[src/rtl/seven_seg_time_display.sv]
`default_nettype none
// ============================================================================
// Module   : seven_seg_time_display
// Purpose  : Scanned 6-digit common-anode HH:MM:SS driver with frame snapshot.
// Revision : 1.0 - initial release
// ============================================================================
module seven_seg_time_display #(
  parameter int CLK_FREQ_HZ  = 50_000,
  parameter int SCAN_FREQ_HZ = 1_000,
  parameter int SEC_VALUE    = 60,
  parameter int MIN_VALUE    = 60,
  parameter int HOUR_VALUE   = 24,
  parameter int LZ_BLANK     = 0
) (
  input  logic                          clk,
  input  logic                          reset,
  input  logic [$clog2(SEC_VALUE)-1:0]  in_sec,
  input  logic [$clog2(MIN_VALUE)-1:0]  in_min,
  input  logic [$clog2(HOUR_VALUE)-1:0] in_hour,
  output logic [6:0]                    seg,
  output logic                          dp,
  output logic [5:0]                    an
);

  localparam int SEC_W  = $clog2(SEC_VALUE);
  localparam int MIN_W  = $clog2(MIN_VALUE);
  localparam int HOUR_W = $clog2(HOUR_VALUE);
  localparam int DIV    = CLK_FREQ_HZ / SCAN_FREQ_HZ;
  localparam int CNT_W  = $clog2(DIV);

  localparam logic [CNT_W-1:0] CNT_MAX    = CNT_W'(DIV - 1);
  localparam logic [2:0]       LAST_DIGIT = 3'd5;
  localparam logic [6:0]       SEG_BLANK  = 7'h7F;
  localparam logic [6:0]       SEG_DASH   = 7'h3F;
  localparam logic [5:0]       AN_OFF     = 6'h3F;

  function automatic logic [6:0] digit_seg(input logic [3:0] d);
    case (d)
      4'd0:    digit_seg = 7'h40;
      4'd1:    digit_seg = 7'h79;
      4'd2:    digit_seg = 7'h24;
      4'd3:    digit_seg = 7'h30;
      4'd4:    digit_seg = 7'h19;
      4'd5:    digit_seg = 7'h12;
      4'd6:    digit_seg = 7'h02;
      4'd7:    digit_seg = 7'h78;
      4'd8:    digit_seg = 7'h00;
      4'd9:    digit_seg = 7'h10;
      default: digit_seg = SEG_BLANK;
    endcase
  endfunction

  logic              started_q,   started_d;
  logic [CNT_W-1:0]  div_cnt_q,   div_cnt_d;
  logic [2:0]        digit_idx_q, digit_idx_d;
  logic [SEC_W-1:0]  snap_sec_q,  snap_sec_d;
  logic [MIN_W-1:0]  snap_min_q,  snap_min_d;
  logic [HOUR_W-1:0] snap_hour_q, snap_hour_d;
  logic [6:0]        seg_q,       seg_d;
  logic              dp_q,        dp_d;
  logic [5:0]        an_q,        an_d;

  logic              frame_start;
  logic [7:0]        field_val;
  logic              field_bad;
  logic [3:0]        field_tens;
  logic [3:0]        field_ones;
  logic [3:0]        field_digit;

  // Scan counters and snapshot. The first edge out of reset re-enters the
  // slot 0 blank cycle instead of advancing, so that edge is a frame start.
  always_comb begin
    started_d   = 1'b1;
    div_cnt_d   = div_cnt_q;
    digit_idx_d = digit_idx_q;
    if (!started_q) begin
      div_cnt_d   = '0;
      digit_idx_d = '0;
    end else if (div_cnt_q == CNT_MAX) begin
      div_cnt_d   = '0;
      digit_idx_d = (digit_idx_q == LAST_DIGIT) ? 3'd0 : digit_idx_q + 3'd1;
    end else begin
      div_cnt_d   = div_cnt_q + 1'b1;
    end

    frame_start = (div_cnt_d == '0) && (digit_idx_d == 3'd0);
    snap_sec_d  = frame_start ? in_sec  : snap_sec_q;
    snap_min_d  = frame_start ? in_min  : snap_min_q;
    snap_hour_d = frame_start ? in_hour : snap_hour_q;
  end

  // Output decode works on next-state values so the registered outputs line
  // up with the counter registers.
  always_comb begin
    field_val = '0;
    field_bad = 1'b0;
    case (digit_idx_d)
      3'd0, 3'd1: begin
        field_val = 8'(snap_sec_d);
        field_bad = 32'(snap_sec_d) >= 32'(SEC_VALUE);
      end
      3'd2, 3'd3: begin
        field_val = 8'(snap_min_d);
        field_bad = 32'(snap_min_d) >= 32'(MIN_VALUE);
      end
      default: begin
        field_val = 8'(snap_hour_d);
        field_bad = 32'(snap_hour_d) >= 32'(HOUR_VALUE);
      end
    endcase
    field_tens  = 4'(field_val / 8'd10);
    field_ones  = 4'(field_val % 8'd10);
    field_digit = digit_idx_d[0] ? field_tens : field_ones;

    seg_d = SEG_BLANK;
    dp_d  = 1'b1;
    an_d  = AN_OFF;
    if (div_cnt_d != '0) begin
      an_d = AN_OFF & ~(6'b000001 << digit_idx_d);
      if (field_bad) begin
        seg_d = SEG_DASH;
      end else if ((LZ_BLANK != 0) && (digit_idx_d == LAST_DIGIT) && (field_tens == 4'd0)) begin
        seg_d = SEG_BLANK;
      end else begin
        seg_d = digit_seg(field_digit);
      end
      if ((digit_idx_d == 3'd2) || (digit_idx_d == 3'd4)) begin
        dp_d = snap_sec_d[0];
      end
    end
  end

  always_ff @(posedge clk) begin
    if (!reset) begin
      started_q   <= 1'b0;
      div_cnt_q   <= '0;
      digit_idx_q <= '0;
      snap_sec_q  <= '0;
      snap_min_q  <= '0;
      snap_hour_q <= '0;
      seg_q       <= SEG_BLANK;
      dp_q        <= 1'b1;
      an_q        <= AN_OFF;
    end else begin
      started_q   <= started_d;
      div_cnt_q   <= div_cnt_d;
      digit_idx_q <= digit_idx_d;
      snap_sec_q  <= snap_sec_d;
      snap_min_q  <= snap_min_d;
      snap_hour_q <= snap_hour_d;
      seg_q       <= seg_d;
      dp_q        <= dp_d;
      an_q        <= an_d;
    end
  end

  assign seg = seg_q;
  assign dp  = dp_q;
  assign an  = an_q;

endmodule
`default_nettype wire

[config.mk]
export PLATFORM = ihp-sg13g2
export DESIGN_NAME = seven_seg_time_display
export DESIGN_NICKNAME = d
export VERILOG_FILES = /design/src/rtl/seven_seg_time_display.sv
export SDC_FILE = /design/constraint.sdc
export NUM_CORES = 1
export LEC_CHECK = 0
export BUFFER_PORTS_ARGS = -buffer_cell sg13g2_buf_2
export CAP_MARGIN = 10
export CELL_PAD_IN_SITES_DETAIL_PLACEMENT = 0
export CELL_PAD_IN_SITES_GLOBAL_PLACEMENT = 1
export CORE_AREA = 25 25 131 134
export DETAILED_ROUTE_END_ITERATION = 12
export DIE_AREA = 0 0 156 159
export PLACE_DENSITY = 0.72
export RECOVER_POWER = 100
export SETUP_SLACK_MARGIN = 0.5
export SLEW_MARGIN = 40
export SYNTH_ARGS = -nofsm -noshare
export SYNTH_HDL_FRONTEND = slang
export SYNTH_SLANG_ARGS = --single-unit
[constraint.sdc]
create_clock -name clk -period 2.1 [get_ports clk]
set_clock_uncertainty 0.1 [all_clocks]
set_input_delay 0.21 -clock clk [delete_from_list [all_inputs] [get_ports clk]]
set_output_delay 0.21 -clock clk [all_outputs]
set_load 0.02 [all_outputs]
==> flow_summary_export.csv <==
group,metric,value,unit
setup_path,setup.worst_path.class,"reg2reg",
global_route,first_pass_grt_wire_length,16200,µm
routing,drc,0,
routing,postRouteAntennaNets,0,
clocking,clock_tree_root_buffer_cell,"sg13g2_buf_4",
layout,num-nets-final,507,
global_route,grt_overflow_total,0,
clocking,cts_hold_buffers,0,
clocking,clock_tree_from_tritoncts,"done",
floorplanning,tap_cell_instance_count,0,
status,run_status,"finished with violations",
clocking,cts_sinks,41,
timing,transition_time_at_the_pin_with_the_least_slew_margin,293.3,ps
layout,layout-area-overhead-vs-synth,40.12,%
timing,setup_ws,-239.4,ps
clocking,htree_levels,3,
floorplanning,floorplan.core_area,11130,µm²
setup_path,regToRegEndpoint,"seg[6]$_SDFF_PN1_",
setup_path,critical_path.startpoint_type,"flip-flop",
routing,wl_metal4,219,µm
routing,wl_per_cell,19.67,µm
clocking,cts_buffer_depth,2,
timing,slew_headroom,88.30,%
timing,final_max_slew_viol_count,0,
routing,drt_wl_total,9699,µm
setup_path,cp.required,2120,ps
setup_path,worst_r2r_path_depth,13,
yosys,synth_largest_type_area_fraction,44.11,%
clocking,worst_skew_pair.late_latency,240,ps
yosys,synth_area_leader_cell,"sg13g2_dfrbpq_1",
setup_path,path_max_fanout,8,
clocking,num_cts_buffers,9,
routing,route.metal3.wl,4263,µm
routing,route.layer.metal2.wl,5216,µm
global_route,track_usage,5.690,%
placement,gpl.final_weighted_congestion,0.4919,
global_route,via_count_of_the_first_global_routing_pass,2712,
placement,hpwlAfterDp,7339,µm
timing,fin_setup_tns,-1481,ps
yosys,post_synth_inst_count,290,
yosys,synth_cell_type_count,37,
routing,num_vias,2545,
floorplanning,initial_cell_density_of_the_core,40.93,%
timing,layout_min_cycle_time,2339,ps
timing,final.period_utilization,111.4,%
timing,rsz0062_at_grt,"true",
yosys,synth_warnings,1,
setup_path,r2r-start,"div_cnt_q[4]$_SDFF_PN0_",
yosys,synth.top_cells.by_area,"sg13g2_dfrbpq_1 (44%), sg13g2_and2_1 (5.4%), sg13g2_mux2_1 (5.2%), sg13g2_o21ai_1 (4.6%), sg13g2_nand2_1 (4.5%)",
clocking,path_clk_slew,50,ps
timing,timing.final.hold_violations,0,
power,p_leak,0.3267,µW
yosys,yosysSeqAreaShare,44.11,%
setup_path,endpoint_kind,"flip-flop",
routing,first_iter_violations,131,
layout,finalInstanceArea,6381,µm²
floorplanning,i_o_pins,33,
timing,fmaxAchievable,427.5,MHz
global_route,grt_antenna_before_repair,0,
status,failed_checks,"negative setup slack",
floorplanning,row_cnt,28,
worst_hold_path,hold_class,"in2reg",
layout,regArea,2023,µm²
routing,viasPerCell,5.162,
placement,detailed_place.area,5753,µm²
setup_path,reg2reg_setup_slack,-240,ps
setup_path,crit_arrival,2360,ps
run,max_cap_violations,0,
global_route,grt_start_max_net_pins,9,
layout,multi_input_area,2399,µm²
placement,dpl_cells,440,
layout,fill_cells,648,
yosys,synth-seq-cells,41,
yosys,syn_area,4554,µm²
routing,drtPass1Iterations,4,
timing,report.final.setup_viol,7,
layout,diodes,0,
layout,final_cell_count_without_fillers,493,
power,power_density,265.5,nW/µm²
placement,port_buffers,32,
setup_path,crit_path_end,"seg[6]$_SDFF_PN1_",
setup_path,critPathLaunch,"div_cnt_q[4]$_SDFF_PN0_",
floorplanning,die_outline_area,24800,µm²
floorplanning,die-height,159,µm
layout,layout-drive-gt1-share,18.66,%
yosys,synth_area_per_cell,15.70,µm²
timing,number_of_max_fanout_violations_in_the_final_report,0,
power,max-vdd-ir-drop,3866,µV
floorplanning,fp.dieW,156,µm
==> Yosys cell counts <==
cell type / number
sg13g2_dfrbpq_1: 41
sg13g2_nand2_1: 28
sg13g2_and2_1: 27
sg13g2_o21ai_1: 23
sg13g2_nor2_1: 20
sg13g2_a21oi_1: 15
sg13g2_mux2_1: 13
sg13g2_nand3_1: 11
sg13g2_inv_1: 10
sg13g2_a22oi_1: 9
sg13g2_nand2b_1: 9
sg13g2_nand3b_1: 9
sg13g2_a221oi_1: 7
sg13g2_buf_2: 7
sg13g2_nand4_1: 7
sg13g2_nor2b_1: 7
sg13g2_a21o_1: 6
sg13g2_xnor2_1: 6
sg13g2_or3_1: 5
sg13g2_buf_1: 4
sg13g2_and3_1: 3
sg13g2_xor2_1: 3
sg13g2_a21oi_2: 2
sg13g2_buf_4: 2
sg13g2_nor3_1: 2
sg13g2_nor4_1: 2
sg13g2_or4_1: 2
sg13g2_a21o_2: 1
sg13g2_and4_1: 1
sg13g2_buf_8: 1
sg13g2_mux2_2: 1
sg13g2_nand2b_2: 1
sg13g2_nor2b_2: 1
sg13g2_nor4_2: 1
sg13g2_or2_1: 1
sg13g2_or4_2: 1
sg13g2_tiehi: 1
==> cell usage in the layout, fill, tap and decap left out, drive strengths merged, types with 5 or more instances in the layout <==
master and n:
nor2b 8, xnor2 6, and2 27, a21oi 17, nand3b 9, mux2 14
nor2 20, nand4 7, a221oi 7, or3 5, nand3 11, buf 170
o21ai 23, nand2b 10, dfrbpq 41, a22oi 9, nand2 28, tiehi 41
inv 17, a21o 7
==> cell families after synthesis <==
group | after synthesis | synth area share (%)
DFF | 41 | 44.11
muxes | 14 | 5.618
xor gates and xnor gates | 9 | 2.869
AOI/OAI and AO/OA | 63 | 14.58
and+or+nand+nor | 138 | 28.29
buffers and inverters | 24 | 4.383
other | 1 | 0.1594
==> report_power, final <==
part / switching, µW / internal [µW] / total (µW)
Clock: 187 / 167 / 355
Combinational: 135 / 136 / 271
Sequential: 6.56 / 1060 / 1070
Total: 329 / 1370 / 1690
==> repair_timing <==
item	CTS	global route
resized for setup	24	18
setup endpoints to repair	12	18
pin swaps	21	21
setup buffers	25	12
==> worst max-delay path, stage by stage (launching register included) <==
cell	delay [ps]
sg13g2_dfrbpq_2	200
sg13g2_and4_1	180
sg13g2_nand3b_1	150
sg13g2_nand3_1	140
sg13g2_buf_2	120
sg13g2_mux2_1	170
sg13g2_a221oi_1	200
sg13g2_buf_4	170
sg13g2_nor2b_2	140
sg13g2_nor4_1	50
sg13g2_or4_2	230
sg13g2_a22oi_1	140
sg13g2_mux2_1	130
sg13g2_a21o_1	90
==> worst min path at each step <==
stage / slack [ps] / start / cells past startpoint / end
finish: 110 / in_sec[2] / 4 / snap_sec_q[2]$_SDFF_PN0_
floorplan: 140 / reset / 0 / started_q$_DFF_P_
global route: 90 / in_sec[5] / 4 / snap_sec_q[5]$_SDFF_PN0_
global placement: 230 / div_cnt_q[2]$_SDFF_PN0_ / 2 / div_cnt_q[2]$_SDFF_PN0_
CTS: 100 / reset / 2 / snap_sec_q[2]$_SDFF_PN0_
detailed placement: 240 / div_cnt_q[2]$_SDFF_PN0_ / 2 / div_cnt_q[2]$_SDFF_PN0_
==> stage by stage <==
step | power [µW] | utilization [%] | setup WS, ps | hold WS, ps
after floorplan | 1233 | - | -207.4 | 142.2
after global placement | 1321 | 51.71 | -184.9 | 228.5
after detailed placement | 1322 | 51.71 | -245.1 | 237.8
after CTS | 1703 | 56.15 | -235.5 | 95.46
after global routing | 1779 | 57.35 | -411.0 | 91.48
final | 1694 | 57.35 | -239.4 | 114.6
==> layout make-up <==
class / count / area share, %
clock buffer: 9 / 2.047
clock inverter: 7 / 0.5971
inverter: 10 / 0.8530
multi-input combinational: 224 / 37.59
sequential: 41 / 31.70
tie: 41 / 4.663
timing repair buffer: 161 / 22.55
==> registers in the layout, indices dropped and copies added, names as in the netlist <==
name         count
seg              7
dp               1
snap_hour_q      5
digit_idx_q      3
snap_sec_q       6
div_cnt_q        6
an               6
snap_min_q       6
started_q        1
==> routing by layer <==
metal	vias to the layer above	global-route usage [%]	part of all wire, %
Metal5	-	0	0
Metal4	0	0	2.3
Metal1	1410	-	-
Metal2	1095	14.76	54
Metal3	40	8.621	44
No activity file was read; power rests on OpenSTA's default activity.
